[config.mk]
export PLATFORM = asap7
export DESIGN_NAME = alu_input_sequencer_flat
export DESIGN_NICKNAME = d
export VERILOG_FILES = /design/src/rtl/alu_input_sequencer_pkg.sv /design/src/rtl/alu_input_sequencer_if.sv /design/src/rtl/alu_input_sequencer_button_debouncer.sv /design/src/rtl/alu_input_sequencer.sv /design/src/flat_wrapper.sv
export SDC_FILE = /design/constraint.sdc
export NUM_CORES = 1
export LEC_CHECK = 0
export BUFFER_PORTS_ARGS = -buffer_cell BUFx2_ASAP7_75t_R
export CAP_MARGIN = 0
export CELL_PAD_IN_SITES_DETAIL_PLACEMENT = 1
export CELL_PAD_IN_SITES_GLOBAL_PLACEMENT = 1
export CORE_MARGIN = 0.5
export CORE_UTILIZATION = 49
export CORNER = TC
export CTS_CLUSTER_SIZE = 25
export DETAILED_ROUTE_END_ITERATION = 8
export PLACE_DENSITY = 0.86
export SYNTH_ARGS = -nofsm -noshare
export SYNTH_HDL_FRONTEND = slang
export SYNTH_HIERARCHICAL = 1
export SYNTH_MINIMUM_KEEP_SIZE = 0
export SYNTH_SLANG_ARGS = --single-unit
[constraint.sdc]
# times in ps, capacitances in fF
create_clock -name clk -period 630 [get_ports clk]
set_clock_uncertainty 10 [all_clocks]
set_input_delay 31.5 -clock clk [delete_from_list [all_inputs] [get_ports clk]]
set_output_delay 31.5 -clock clk [all_outputs]
set_load 2 [all_outputs]
[src/rtl/alu_input_sequencer_pkg.sv]
// alu_input_sequencer_pkg
// Definitions shared by the operand-entry front end and the arithmetic unit it feeds:
//   DATA_W  - operand and result width
//   state_t - sequencer FSM states (the encoding is exported on state_dbg for LEDs)
//   op_t    - operator codes, identical to the arithmetic unit's op input
package alu_input_sequencer_pkg;

  localparam int DATA_W = 8;

  typedef enum logic [2:0] {
    LOAD_A  = 3'd0,
    LOAD_B  = 3'd1,
    LOAD_OP = 3'd2,
    EXEC    = 3'd3,
    SHOW    = 3'd4
  } state_t;

  typedef enum logic [1:0] {
    OP_ADD  = 2'd0,
    OP_SUB  = 2'd1,
    OP_MUL  = 2'd2,
    OP_RSVD = 2'd3
  } op_t;

endpackage

[src/rtl/alu_input_sequencer_if.sv]
// alu_input_sequencer_if
// Connection between the sequencer and the combinational arithmetic unit.
//   alu_a, alu_b : operands (two's complement)
//   alu_op       : operator code (op_t encoding)
//   alu_out      : combinational result from the arithmetic unit
//   alu_ovf      : combinational overflow flag from the arithmetic unit
// Modports:
//   master - the sequencer (drives the operands, reads the result)
//   slave  - the arithmetic unit
interface alu_input_sequencer_if;
  import alu_input_sequencer_pkg::*;

  logic [DATA_W-1:0] alu_a;
  logic [DATA_W-1:0] alu_b;
  logic [1:0]        alu_op;
  logic [DATA_W-1:0] alu_out;
  logic              alu_ovf;

  modport master (
    output alu_a,
    output alu_b,
    output alu_op,
    input  alu_out,
    input  alu_ovf
  );

  modport slave (
    input  alu_a,
    input  alu_b,
    input  alu_op,
    output alu_out,
    output alu_ovf
  );
endinterface

[src/rtl/alu_input_sequencer_button_debouncer.sv]
// button_debouncer
// Conditions a raw mechanical push-button and produces a single-cycle pulse
// on each accepted press.
//   clk, rst_n : clock and asynchronous active-low reset
//   btn        : raw, asynchronous, bouncy button level (active-high)
//   pulse      : one clk cycle high on each 0->1 edge of the debounced level
// A level change is accepted only after it has been stable for DEBOUNCE_CYC
// consecutive cycles, so a shorter glitch never reaches the debounced level.
module button_debouncer #(
  parameter int unsigned      CNT_W        = 20,
  parameter logic [CNT_W-1:0] DEBOUNCE_CYC = 20'd1_000_000
) (
  input  logic clk,
  input  logic rst_n,
  input  logic btn,
  output logic pulse
);

  localparam logic [CNT_W-1:0] CNT_LAST = DEBOUNCE_CYC - CNT_W'(1);

  logic             sync1_reg;
  logic             sync2_reg;
  logic             level_reg;
  logic             level_dly_reg;
  logic [CNT_W-1:0] cnt_reg;

  always_ff @(posedge clk or negedge rst_n) begin
    if (!rst_n) begin
      sync1_reg     <= 1'b0;
      sync2_reg     <= 1'b0;
      level_reg     <= 1'b0;
      level_dly_reg <= 1'b0;
      cnt_reg       <= '0;
    end else begin
      sync1_reg     <= btn;
      sync2_reg     <= sync1_reg;
      level_dly_reg <= level_reg;
      // The counter only runs while the synchronized input disagrees with the
      // accepted level; any return to agreement restarts the stability window.
      if (sync2_reg != level_reg) begin
        if (cnt_reg == CNT_LAST) begin
          level_reg <= ~level_reg;
          cnt_reg   <= '0;
        end else begin
          cnt_reg <= cnt_reg + CNT_W'(1);
        end
      end else begin
        cnt_reg <= '0;
      end
    end
  end

  // Rising edge of the accepted level only; release produces nothing.
  assign pulse = level_reg & ~level_dly_reg;

endmodule

[src/rtl/alu_input_sequencer.sv]
// alu_input_sequencer
// Operand-entry front end for the signed 8-bit arithmetic unit. One button
// steps through A, B and operator entry; the unit's combinational output is
// then captured into registered display outputs.
//   clk, rst_n    : clock, asynchronous active-low reset
//   sw            : operand value from switches
//   op_sw         : operator select (op_t encoding, 3 is passed through as-is)
//   btn_enter     : raw bouncy push-button
//   btn_clear     : clean synchronous clear, wins over a same-cycle enter
//   alu           : master side of the arithmetic unit connection
//   result        : captured result
//   result_ovf    : captured overflow flag
//   result_valid  : high while the captured result is being shown
//   state_dbg     : current FSM state encoding
module alu_input_sequencer
  import alu_input_sequencer_pkg::*;
#(
  parameter int unsigned      CNT_W        = 20,
  parameter logic [CNT_W-1:0] DEBOUNCE_CYC = 20'd1_000_000
) (
  input  logic                  clk,
  input  logic                  rst_n,
  input  logic [DATA_W-1:0]     sw,
  input  logic [1:0]            op_sw,
  input  logic                  btn_enter,
  input  logic                  btn_clear,
  alu_input_sequencer_if.master alu,
  output logic [DATA_W-1:0]     result,
  output logic                  result_ovf,
  output logic                  result_valid,
  output logic [2:0]            state_dbg
);

  logic enter_pulse;

  button_debouncer #(
    .CNT_W        (CNT_W),
    .DEBOUNCE_CYC (DEBOUNCE_CYC)
  ) u_debouncer (
    .clk   (clk),
    .rst_n (rst_n),
    .btn   (btn_enter),
    .pulse (enter_pulse)
  );

  state_t            state_reg,  state_next;
  logic [DATA_W-1:0] a_reg,      a_next;
  logic [DATA_W-1:0] b_reg,      b_next;
  logic [1:0]        op_reg,     op_next;
  logic [DATA_W-1:0] result_reg, result_next;
  logic              ovf_reg,    ovf_next;
  logic              valid_reg;

  always_ff @(posedge clk or negedge rst_n) begin
    if (!rst_n) begin
      state_reg  <= LOAD_A;
      a_reg      <= '0;
      b_reg      <= '0;
      op_reg     <= 2'd0;
      result_reg <= '0;
      ovf_reg    <= 1'b0;
      valid_reg  <= 1'b0;
    end else begin
      state_reg  <= state_next;
      a_reg      <= a_next;
      b_reg      <= b_next;
      op_reg     <= op_next;
      result_reg <= result_next;
      ovf_reg    <= ovf_next;
      // Registered so the LED follows the state without a decode glitch.
      valid_reg  <= (state_next == SHOW);
    end
  end

  always_comb begin
    state_next  = state_reg;
    a_next      = a_reg;
    b_next      = b_reg;
    op_next     = op_reg;
    result_next = result_reg;
    ovf_next    = ovf_reg;

    if (btn_clear) begin
      // A coincident enter_pulse is deliberately swallowed here.
      state_next  = LOAD_A;
      result_next = '0;
      ovf_next    = 1'b0;
    end else begin
      unique case (state_reg)
        LOAD_A: begin
          if (enter_pulse) begin
            a_next     = sw;
            state_next = LOAD_B;
          end
        end
        LOAD_B: begin
          if (enter_pulse) begin
            b_next     = sw;
            state_next = LOAD_OP;
          end
        end
        LOAD_OP: begin
          if (enter_pulse) begin
            op_next    = op_sw;
            state_next = EXEC;
          end
        end
        EXEC: begin
          // Operands have been stable in registers for a full cycle, so the
          // combinational unit has settled by the time this edge samples it.
          result_next = alu.alu_out;
          ovf_next    = alu.alu_ovf;
          state_next  = SHOW;
        end
        SHOW: begin
          if (enter_pulse) begin
            state_next = LOAD_A;
          end
        end
        default: state_next = LOAD_A;
      endcase
    end
  end

  assign alu.alu_a    = a_reg;
  assign alu.alu_b    = b_reg;
  assign alu.alu_op   = op_reg;
  assign result       = result_reg;
  assign result_ovf   = ovf_reg;
  assign result_valid = valid_reg;
  assign state_dbg    = state_reg;

endmodule
[src/flat_wrapper.sv]
// flat-port wrapper written by rule: the top's interface ports become plain ports
module alu_input_sequencer_flat import alu_input_sequencer_pkg::*;
#(
  parameter int unsigned      CNT_W        = 20,
  parameter logic [CNT_W-1:0] DEBOUNCE_CYC = 20'd1_000_000
)
  (clk, rst_n, sw, op_sw, btn_enter, btn_clear, result, result_ovf, result_valid, state_dbg, alu_alu_a, alu_alu_b, alu_alu_op, alu_alu_out, alu_alu_ovf);
  alu_input_sequencer_if alu_i ();
  input  logic clk;
  input  logic rst_n;
  input  logic [DATA_W-1:0] sw;
  input  logic [1:0] op_sw;
  input  logic btn_enter;
  input  logic btn_clear;
  output logic [DATA_W-1:0] result;
  output logic result_ovf;
  output logic result_valid;
  output logic [2:0] state_dbg;
  output wire logic [$bits(alu_i.alu_a)-1:0] alu_alu_a;
  output wire logic [$bits(alu_i.alu_b)-1:0] alu_alu_b;
  output wire logic [$bits(alu_i.alu_op)-1:0] alu_alu_op;
  input wire logic [$bits(alu_i.alu_out)-1:0] alu_alu_out;
  input wire logic [$bits(alu_i.alu_ovf)-1:0] alu_alu_ovf;
  assign alu_alu_a = alu_i.alu_a;
  assign alu_alu_b = alu_i.alu_b;
  assign alu_alu_op = alu_i.alu_op;
  assign alu_i.alu_out = alu_alu_out;
  assign alu_i.alu_ovf = alu_alu_ovf;
  alu_input_sequencer #(.CNT_W(CNT_W), .DEBOUNCE_CYC(DEBOUNCE_CYC)) u_core (.clk(clk), .rst_n(rst_n), .sw(sw), .op_sw(op_sw), .btn_enter(btn_enter), .btn_clear(btn_clear), .alu(alu_i), .result(result), .result_ovf(result_ovf), .result_valid(result_valid), .state_dbg(state_dbg));
endmodule
# [Yosys cells after proc, flatten, opt, wreduce, memory -nomap -nowiden]
# Cells that the tools add are included.
# W data, S select, Z words.
[totals] register_bits=55 input_bits=23 output_inout_bits=31
[op_classes] add_sub_neg=1 eq_ne=7 n_mux=12 bitwise=4 n_reduce_logical=6
[op_table] cell="$mux W20" count=2
[op_table] cell="$add A20 B1 Y20 const B" count=1
[op_table] cell="$eq A20 B20 Y1 const B" count=1
[op_table] cell="$mux W8" count=2
[op_table] cell="$mux W3" count=5
[op_table] cell="$pmux W3 S5" count=1
[op_table] cell="$reduce_and A3 Y1" count=3
[op_table] cell="$eq A3 B2 Y1 const B" count=2
[op_table] cell="$eq A3 B3 Y1 const B" count=2
[op_table] cell="$eq A3 B1 Y1 const B" count=1
[op_table] cell="$logic_not A3 Y1" count=1
[op_table] cell="$not A1 Y1" count=3
[op_table] cell="$mux W1" count=2
[op_table] cell="$reduce_and A2 Y1" count=1
[op_table] cell="$reduce_bool A2 Y1" count=1
[op_table] cell="$and A1 B1 Y1" count=1
[op_table] cell="$ne A1 B1 Y1" count=1

# [Depth between registers and ports, before layout]
# Gate-level depths: netlist (run 1).
[depth] depth_word=6 ltp_mapped=8 depth_no_buf=6

# [Hierarchy]
# The synthesis (run 1) kept the hierarchy.
[by_module_without_submodules] module="alu_input_sequencer" n_inst=1 cells_per_inst=128 area_each_um2=19.625
[by_module_without_submodules] module="button_debouncer" n_inst=1 cells_per_inst=106 area_each_um2=17.175

# [Worst setup path after synthesis (run 1)]
# Ideal clock, no wire load.
[synth_path] path_kind="register to register" startpoint="register u_core.u_debouncer.level_reg" endpoint="register u_core.b_reg[6] (netlist: u_core/alu.alu_b[6])" t_arrival_ps=248.1 t_required_ps=601.2 setup_slack_ps=353.1 stages_incl_launch_ff=9 cell_sequence="DFFASRHQNx1 > INVx1 > AND2x2 > INVx1 > OR5x1 > BUFx6f > BUFx12f > NAND2x1 > OA21x2"
[synth_between] elab_chain_len=2
[synth_lines] element="start: declaration" line_no="alu_input_sequencer_button_debouncer.sv:23" text="logic level_reg;"
[synth_lines] element="start signal: assignment" line_no="alu_input_sequencer_button_debouncer.sv:42" text="level_reg <= ~level_reg;"
[synth_lines] element="$and A1 B1 Y1" line_no="alu_input_sequencer_button_debouncer.sv:54" text="assign pulse = level_reg & ~level_dly_reg;"
[synth_lines] element="via u_core.enter_pulse" line_no="alu_input_sequencer.sv:34" text="logic enter_pulse;"
[synth_lines] element="$reduce_and A3 Y1 (no source line)"
[synth_lines] element="end signal: assignment" line_no="alu_input_sequencer.sv:66" text="b_reg <= b_next;"
[synth_lines] element="end: declaration" line_no="alu_input_sequencer.sv:48" text="logic [DATA_W-1:0] b_reg, b_next;"
# The timed path passes the listed nets, and every way through them passes these cells.
# A chain may end at the register's enable or synchronous reset.

# [Final worst setup path (run 1)]
[layout_path] startpoint="register u_core.u_debouncer.level_reg" endpoint="register u_core.b_reg[7] (netlist: u_core/alu.alu_b[7])"
# Same word-level chain as after synthesis.

==> results_dict.tcl, run 1 <==
set metrics [dict create \
    status "completed" \
    criticalPathCategory "reg -> reg" \
    synth_area_leaders "DFFASRHQNx1 (56%), NAND2x1 (5.7%), OA21x2 (5.0%)" \
    core_area_sq_um 71.9 \
    largest_reg_flops 20 \
    timing.slew.headroom 0.251 \
    hp-class "in -> async" \
    start_kind "flop" \
    cts_tree "done" \
    syn-cell-area_sq_um 36.8 \
    synthArstFlopShare 1.00 \
    hold_violations 0 \
    critical_path.max_fanout 16 \
    yosys_warnings 34 \
    vias_per_cell 6.29 \
    required_ps 666 \
    grt_max_degree 55 \
    yosysMostFrequentCell "DFFASRHQNx1" \
    power.density_nw_per_um2 2890 \
    dr.pass1.iters 4 \
    maxCapViolCount 0 \
    drtIter0Drc 61 \
    num-nets-final 404 \
    synth_flop_cell "DFFASRHQNx1" \
    hpwl_microns 477 \
    syn_to_final_growth_pct 29.0 \
    layout-drive-gt1-share 0.385 \
    vias 2794 \
    synth_seq_cells 54 \
    post-cts-setup-buffers 0 \
    ir_worst_vdd_v 0.000918 \
    tns_ps 0 \
    drt-total-wl_microns 810 \
    clock_latency_ps 61 \
    synth.yosys.seq_area_share 0.556 \
    diodes 0 \
    cts_sinks 54 \
    clockBufferDepth 2 \
    cts_buffers 5 \
    max_freq_ghz 2.99 \
    io_pins 54 \
    fin_crit_sh 0.531 \
    synth_top_area_frac 0.556 \
    start_util 0.512 \
    synthDistinctLibCells 28 \
    io_buffers 53 \
    die-width_microns 9.67 \
    cts-root-buf "BUFx2" \
    drv_slew 0 \
    fp-row-count 31 \
    gp_congestion 0.535 \
    h-tree-depth 2 \
    rsz0062_at_grt "no" \
    die-area_sq_um 93.4 \
    grtUsageTotal 0.114 \
    leakage_nw 32.1 \
    worst_pin_slew_ps 240 \
    p_total_mw 0.137 \
    die_h_microns 9.67 \
    netlist.top_cell.by_area "DFFASRHQNx1" \
    cts.clk_slew.worst_paths_ps 50 \
    syn_inst 234 \
    grt_pass1_wl_microns 1300 \
    gr-total-overflow 0 \
    wl_per_cell_microns 1.82 \
    synth_commonest_cells "DFFASRHQNx1 (54), INVx1 (36), NAND2x1 (24)" \
    drc 0 \
    ant_nets 0 \
    cp-end-kind "flop" \
    arrival_ps 370 \
    setup_viol 0 \
    grt_pass1_vias 2716 \
    post-route-min-period_ps 334 \
    syn-mean-instance-area_sq_um 0.157 \
]
-- final timing paths --
path | slack, ps | cells past startpoint | from | endpoint
max | 296 | 6 | u_core/u_debouncer/level_reg | u_core/alu.alu_b[7]
min | 0.3 | 1 | rst_n | u_core/u_debouncer/cnt_reg[0]
max reg2reg | 296 | 6 | u_core/u_debouncer/level_reg | u_core/alu.alu_b[7]
min reg2reg | 35 | 1 | u_core/u_debouncer/sync1_reg | u_core/u_debouncer/sync2_reg
max in group asynchronous | 558 | 1 | rst_n | u_core/result[6]
min in group clk | 4 | 4 | btn_enter | u_core/u_debouncer/sync1_reg
-- logic make-up after synthesis --
| family | synth area share |
|---|---|
| simple gates | 0.212 |
| other cells | 0.00238 |
| flops | 0.556 |
| buf+inv | 0.0765 |
| compound gates | 0.131 |
| xor+xnor | 0.0218 |
-- cell usage in the layout, fill, tap and decap left out --
cell	instances
NAND2x1	24
AO22x1	9
XOR2x2	3
AO21x1	2
NAND3x1	1
OA21x2	18
XNOR2x2	2
INVx1	36
DFFASRHQNx1	54
OR4x1	6
BUFx2	102
AND4x2	6
OR3x1	11
INVx4	3
AOI21x1	4
AND4x1	2
AND5x1	2
OR5x1	4
OAI21x1	10
AND3x1	14
INVx3	1
OR2x2	6
NOR2x1	2
AND2x2	5
TIEHIx1	54
INVx2	1
-- worst max-delay path, stage by stage, from the launching register on --
cell,delay (ps)
DFFASRHQNx1,80
INVx1,20
AND2x2,27
INVx1,18
OR5x1,103
NAND2x1,33
OA21x2,27
-- per-stage QoR --
stage	setup slack, ps	instances	utilization	area (sq um)	hold WS (ps)
CTS	311	444	0.661	47.5	2.93
global placement	323	392	0.607	43.7	27.0
floorplan	353	286	-	39.1	0.337
finish	296	444	0.661	47.5	0.321
global route	286	444	0.661	47.5	0.329
detailed placement	315	392	0.607	43.7	27.2
-- layer usage --
layer | global-route usage | routed length [microns]
M4 | 0.0254 | 67
M2 | 0.250 | 275
M5 | 0.0269 | 25
M3 | 0.250 | 442
M7 | 0 | 0
M6 | 0 | 0
-- power breakdown --
part,internal [mW],total (mW),switching (mW)
combinational,0.0104,0.0215,0.0111
sequential,0.0685,0.0709,0.00233
clock,0.0105,0.0446,0.0341
-- layout make-up --
cell class | instances | area, sq um
fill | 562 | 24.4
timing repair buffer | 97 | 7.07
clock buffer | 5 | 0.365
multi-input combinational | 131 | 13.4
tie | 54 | 2.36
clock inverter | 3 | 0.248
tap | 62 | 1.81
inverter | 38 | 1.72
sequential | 54 | 20.5
-- repair_timing --
item,in CTS,in global routing
hold buffers,44,0
hold endpoints to repair,31,0
resized for setup,0,0
(Power assumes the default switching activity.)
==> run 2: changes to the inputs <==
Settings changed: CORE_UTILIZATION 49 to 41, PLACE_DENSITY 0.86 to 0.77.
Clock period 630 ps to 270 ps, I/O delays scaled along.
==> results_dict.tcl, run 2 (synthesis results as in run 1) <==
set metrics [dict create \
    power.density_nw_per_um2 6470 \
    hp-class "in -> async" \
    grt_pass1_vias 2897 \
    maxCapViolCount 0 \
    clock_latency_ps 61 \
    setup_viol 13 \
    io_pins 54 \
    arrival_ps 311 \
    die-width_microns 10.5 \
    status "finished with violations" \
    worst_pin_slew_ps 110 \
    max_stage_delay_ps 71 \
    hold_violations 3 \
    cp-end-kind "flop" \
    m3_length_microns 507 \
    timing.slew.headroom 0.657 \
    leakage_nw 41.6 \
    hold_slack_ps -0.162 \
    syn_to_final_growth_pct 43.8 \
    fin_crit_sh 1.02 \
    io_buffers 53 \
    worstPathCellList "INVx1 -> AND2x2 -> INVx2 -> OR5x1 -> BUFx6f -> NAND2x2 -> OA21x2" \
    ant_nets 0 \
    cts.clk_slew.worst_paths_ps 54 \
    p_total_mw 0.342 \
    core_area_sq_um 86.3 \
    drv_slew 0 \
    vias 2995 \
    cts_buffers 5 \
    gp_congestion 0.519 \
    drtIter0Drc 50 \
    wl_m4_microns 57 \
    clockBufferDepth 2 \
    grt_max_degree 31 \
    num-nets-final 460 \
    finalInstanceArea_sq_um 52.9 \
    crit_family "simple AND/OR/NAND/NOR gates" \
    layout-drive-gt1-share 0.479 \
    die_h_microns 10.5 \
    cts_sinks 54 \
    layout_common_cells "BUFx2 (129), DFFASRHQNx1 (54), TIEHIx1 (54)" \
    fp-row-count 34 \
    vias_per_cell 5.92 \
    required_ps 307 \
    grtUsageTotal 0.0987 \
    post-route-min-period_ps 274 \
    cp_slowest_cell "DFFASRHQNx1" \
    dpl-instance-area_sq_um 46.0 \
    grt_pass1_wl_microns 1400 \
    rsz0062_at_grt "yes" \
    criticalPathCategory "reg -> reg" \
    drt-total-wl_microns 922 \
    wl_per_cell_microns 1.82 \
    dr.pass1.iters 4 \
    violations "hold timing, setup timing" \
    hpwl_microns 499 \
    critical_path.max_fanout 8 \
    diodes 0 \
    cts-root-buf "BUFx2" \
    drc 0 \
    layout_commonest_cell "BUFx2" \
    gr-total-overflow 0 \
    wl_m2_microns 330 \
    start_util 0.427 \
    max_freq_ghz 3.65 \
    h-tree-depth 2 \
    setup_slack_ps -4.16 \
    start_kind "flop" \
    ir_worst_vdd_v 0.00208 \
    largest_reg_flops 20 \
    die-area_sq_um 110 \
    path_buf_inv 3 \
    cts_tree "done" \
]
-- run 2: cell types whose count changed in the layout (fill, tap and decap cells not counted), sizes merged --
cell	previous run	this run
OR3	11	12
BUF	102	158
INV	41	40
-- run 2: final cells by class --
cell class	instances	area, sq um
Inverter	38	1.74
Fill cell	668	33.3
Multi-Input combinational cell	132	13.9
Timing Repair Buffer	152	11.7
Clock buffer	6	0.569
Tap cell	68	1.98
Tie cell	54	2.36
Clock inverter	2	0.190
Sequential cell	54	20.5
-- run 2: power by group --
part / switching (mW) / internal, mW / leakage, nW
Clock: 0.0803 / 0.0391 / 0.878
Sequential: 0.00452 / 0.160 / 8.69
Combinational: 0.0288 / 0.0297 / 32.1
Total: 0.114 / 0.229 / 41.6
-- run 2: repair_timing --
| action | 4_1_cts | 5_1_grt |
|---|---|---|
| gates resized for setup | 1 | 6 |
| pin swaps | 2 | 5 |
| setup buffers | 1 | 4 |
| hold buffers | 69 | 1 |
| endpoints found under the hold margin | 55 | 1 |
| endpoints found under the setup margin | 6 | 14 |
| gates cloned | 1 | 1 |
-- run 2: worst paths after layout --
| path | slack, ps | end | startpoint | cells past startpoint |
|---|---|---|---|---|
| worst max-delay path | -4 | u_core/alu.alu_b[5] | u_core/u_debouncer/level_reg | 7 |
| worst min-delay path | -0.2 | u_core/alu.alu_b[3] | rst_n | 5 |
| worst max register to register | -4 | u_core/alu.alu_b[5] | u_core/u_debouncer/level_reg | 7 |
| worst min register to register | 37 | u_core/u_debouncer/sync2_reg | u_core/u_debouncer/sync1_reg | 1 |
| max in group asynchronous | 197 | u_core/u_debouncer/cnt_reg[12] | rst_n | 5 |
| min in group clk | 6 | u_core/alu.alu_op[0] | op_sw[0] | 5 |
-- run 2: stage by stage --
stage	TNS [ps]	util	std cells	setup slack, ps
2_1_floorplan	-14.0	-	286	-3.57
6_report	-24.3	0.613	506	-4.16
3_5_place_dp	-30.0	0.534	421	-8.12
3_3_place_gp	-10.3	0.534	421	-2.79
5_1_grt	-92.9	0.613	506	-7.79
4_1_cts	0	0.603	500	0.00286
-- run 2: worst reg2reg max path: stages, from the launching register on --
cell,delay (ps)
DFFASRHQNx1,71
INVx1,17
AND2x2,25
INVx2,11
OR5x1,55
BUFx6f,31
NAND2x2,16
OA21x2,24
-- run 2: layer usage --
layer,global-route usage,part of all wire
M7,0,0
M6,0,0
M5,0.0267,0.028
M4,0.0202,0.062
M3,0.221,0.55
M2,0.211,0.36
==> run 3: changes to the inputs <==
==> constraint.sdc (replaced) <==
# times in ps, capacitances in fF
create_clock -name clk -period 270 [get_ports clk]
set_clock_uncertainty 10 [all_clocks]
set_input_delay 81 -clock clk [delete_from_list [all_inputs] [get_ports clk]]
set_output_delay 81 -clock clk [all_outputs]
set_load 2 [all_outputs]
==> results_dict.tcl, run 3 (synthesis results as in run 1) <==
set metrics [dict create \
    r2r_start "u_core/u_debouncer/cnt_reg[3]" \
    tns_ps -1.84 \
    reg2regPathDepth 4 \
    criticalPathCategory "reg -> reg" \
    hp-class "in -> async" \
    grt_max_degree 22 \
    hold_slack_ps 13.5 \
    internal_power_mw 0.227 \
    start_util 0.427 \
    post-route-min-period_ps 271 \
    violations "setup timing" \
    start_kind "flop" \
    netSwitchingFraction 0.309 \
    clockBufferDepth 2 \
    drc 0 \
    fp-row-count 34 \
    critical_path.max_fanout 6 \
    setup_slack_ps -0.597 \
    wl_per_cell_microns 1.56 \
    io_buffers 53 \
    wl_m2_microns 267 \
    ant_nets 0 \
    p_comb_frac 0.130 \
    largest_reg_flops 20 \
    cts_buffers 5 \
    cp-end-kind "flop" \
    sequentialPowerShare 0.497 \
    clkPwrFrac 0.373 \
    cts-root-buf "BUFx2" \
    place_inst 421 \
    drt-total-wl_microns 692 \
    io_pins 54 \
    power.net_switching_mw 0.101 \
    cts_tree "done" \
    pre_cts_ws_ps -10.2 \
    grt_pass1_vias 2563 \
    top_layer_used "M5" \
    num-nets-final 398 \
    final_cell_count_no_fill 444 \
    leakage_nw 38.1 \
    layout-drive-gt1-share 0.386 \
    power.density_nw_per_um2 6770 \
    crit_path_end "u_core/u_debouncer/cnt_reg[19]" \
    die-width_microns 10.5 \
    core_area_sq_um 86.3 \
    crit_path_start "u_core/u_debouncer/cnt_reg[3]" \
    vias_per_cell 5.87 \
    rsz0062_at_grt "yes" \
    drv_slew 0 \
    die_h_microns 10.5 \
    diodes 0 \
    maxCapViolCount 0 \
    dr.pass1.iters 3 \
    p_total_mw 0.329 \
    grtUsageTotal 0.0766 \
    rrSetupSlack_ps -0.6 \
    status "finished with violations" \
    ir_worst_vdd_v 0.00223 \
    vias 2607 \
    syn_to_final_growth_pct 32.1 \
    gr-total-overflow 0 \
    cts.clk_slew.worst_paths_ps 49 \
    hpwl_microns 504 \
    layout_common_cells "BUFx2 (55), DFFASRHQNx1 (54), TIEHIx1 (54)" \
    required_ps 301 \
    max_freq_ghz 3.70 \
    m3_length_microns 355 \
    fin_crit_sh 1.00 \
    regToRegEndpoint "u_core/u_debouncer/cnt_reg[19]" \
    worst_pin_slew_ps 99.8 \
    gp_congestion 0.542 \
    h-tree-depth 2 \
    timing.slew.headroom 0.688 \
    layout_commonest_cell "BUFx2" \
    clock_latency_ps 58 \
    setup_viol 4 \
    grt_pass1_wl_microns 1120 \
    drtIter0Drc 42 \
    wl_m4_microns 51 \
    die-area_sq_um 110 \
    cts_sinks 54 \
    hold_violations 0 \
    arrival_ps 302 \
]
## run 3: repair_timing
| action | in CTS | in global routing |
|---|---|---|
| setup endpoints to repair | 10 | 19 |
| setup buffers | 4 | 8 |
| hold buffers | 0 | 1 |
| gates resized for setup | 3 | 9 |
| hold endpoints to repair | 0 | 1 |
| pin swaps | 2 | 3 |
| gates cloned | 1 | 1 |
## run 3: worst max-delay path, cell delays in order, from the launching register on
cell and delay (ps):
DFFASRHQNx1 71, OR5x1 66, OR3x2 55, OAI21x1 16
AND4x2 35
## run 3: worst min-delay path by stage
stage                                             from                            to  slack, ps  depth (start not counted)
after detailed placement  u_core/u_debouncer/sync1_reg  u_core/u_debouncer/sync2_reg         37                          1
after floorplan           u_core/u_debouncer/sync1_reg  u_core/u_debouncer/sync2_reg         37                          1
after global placement    u_core/u_debouncer/sync1_reg  u_core/u_debouncer/sync2_reg         37                          1
final                                            rst_n           u_core/alu.alu_a[4]         14                          1
after CTS                                    btn_enter  u_core/u_debouncer/sync1_reg          3                          1
after global routing                             rst_n           u_core/alu.alu_a[4]         11                          1
## run 3: through the flow
stage          cell area (sq um)   util
6_report                    48.6  0.564
5_1_grt                     48.6  0.564
3_3_place_gp                46.1  0.534
2_1_floorplan               39.1      -
3_5_place_dp                46.1  0.534
4_1_cts                     47.4  0.550
## run 3: final cells by class
type,instances,area (sq um)
clock buffers,7,0.744
clock inverters,1,0.0875
fillers,620,37.6
inverters,38,1.75
multi-input cells,132,13.7
flip-flops and latches,54,20.5
well taps,68,1.98
tie cells,54,2.36
repair buffers,90,7.49
## run 3: layer usage
metal / GRT usage / vias up
M1: - / 1005
M6: 0 / 0
M5: 0.0179 / 0
M4: 0.0217 / 28
M7: 0 / -
M2: 0.176 / 1446
M3: 0.159 / 128
## run 3: power by group through the flow
stage | sequential [mW] | clock, mW | combinational [mW]
after floorplan | 0.170 | 0 | 0.0222
after global placement | 0.170 | 0 | 0.0419
after detailed placement | 0.170 | 0 | 0.0423
after CTS | 0.164 | 0.125 | 0.0424
after global routing | 0.164 | 0.132 | 0.0454
final | 0.164 | 0.123 | 0.0426
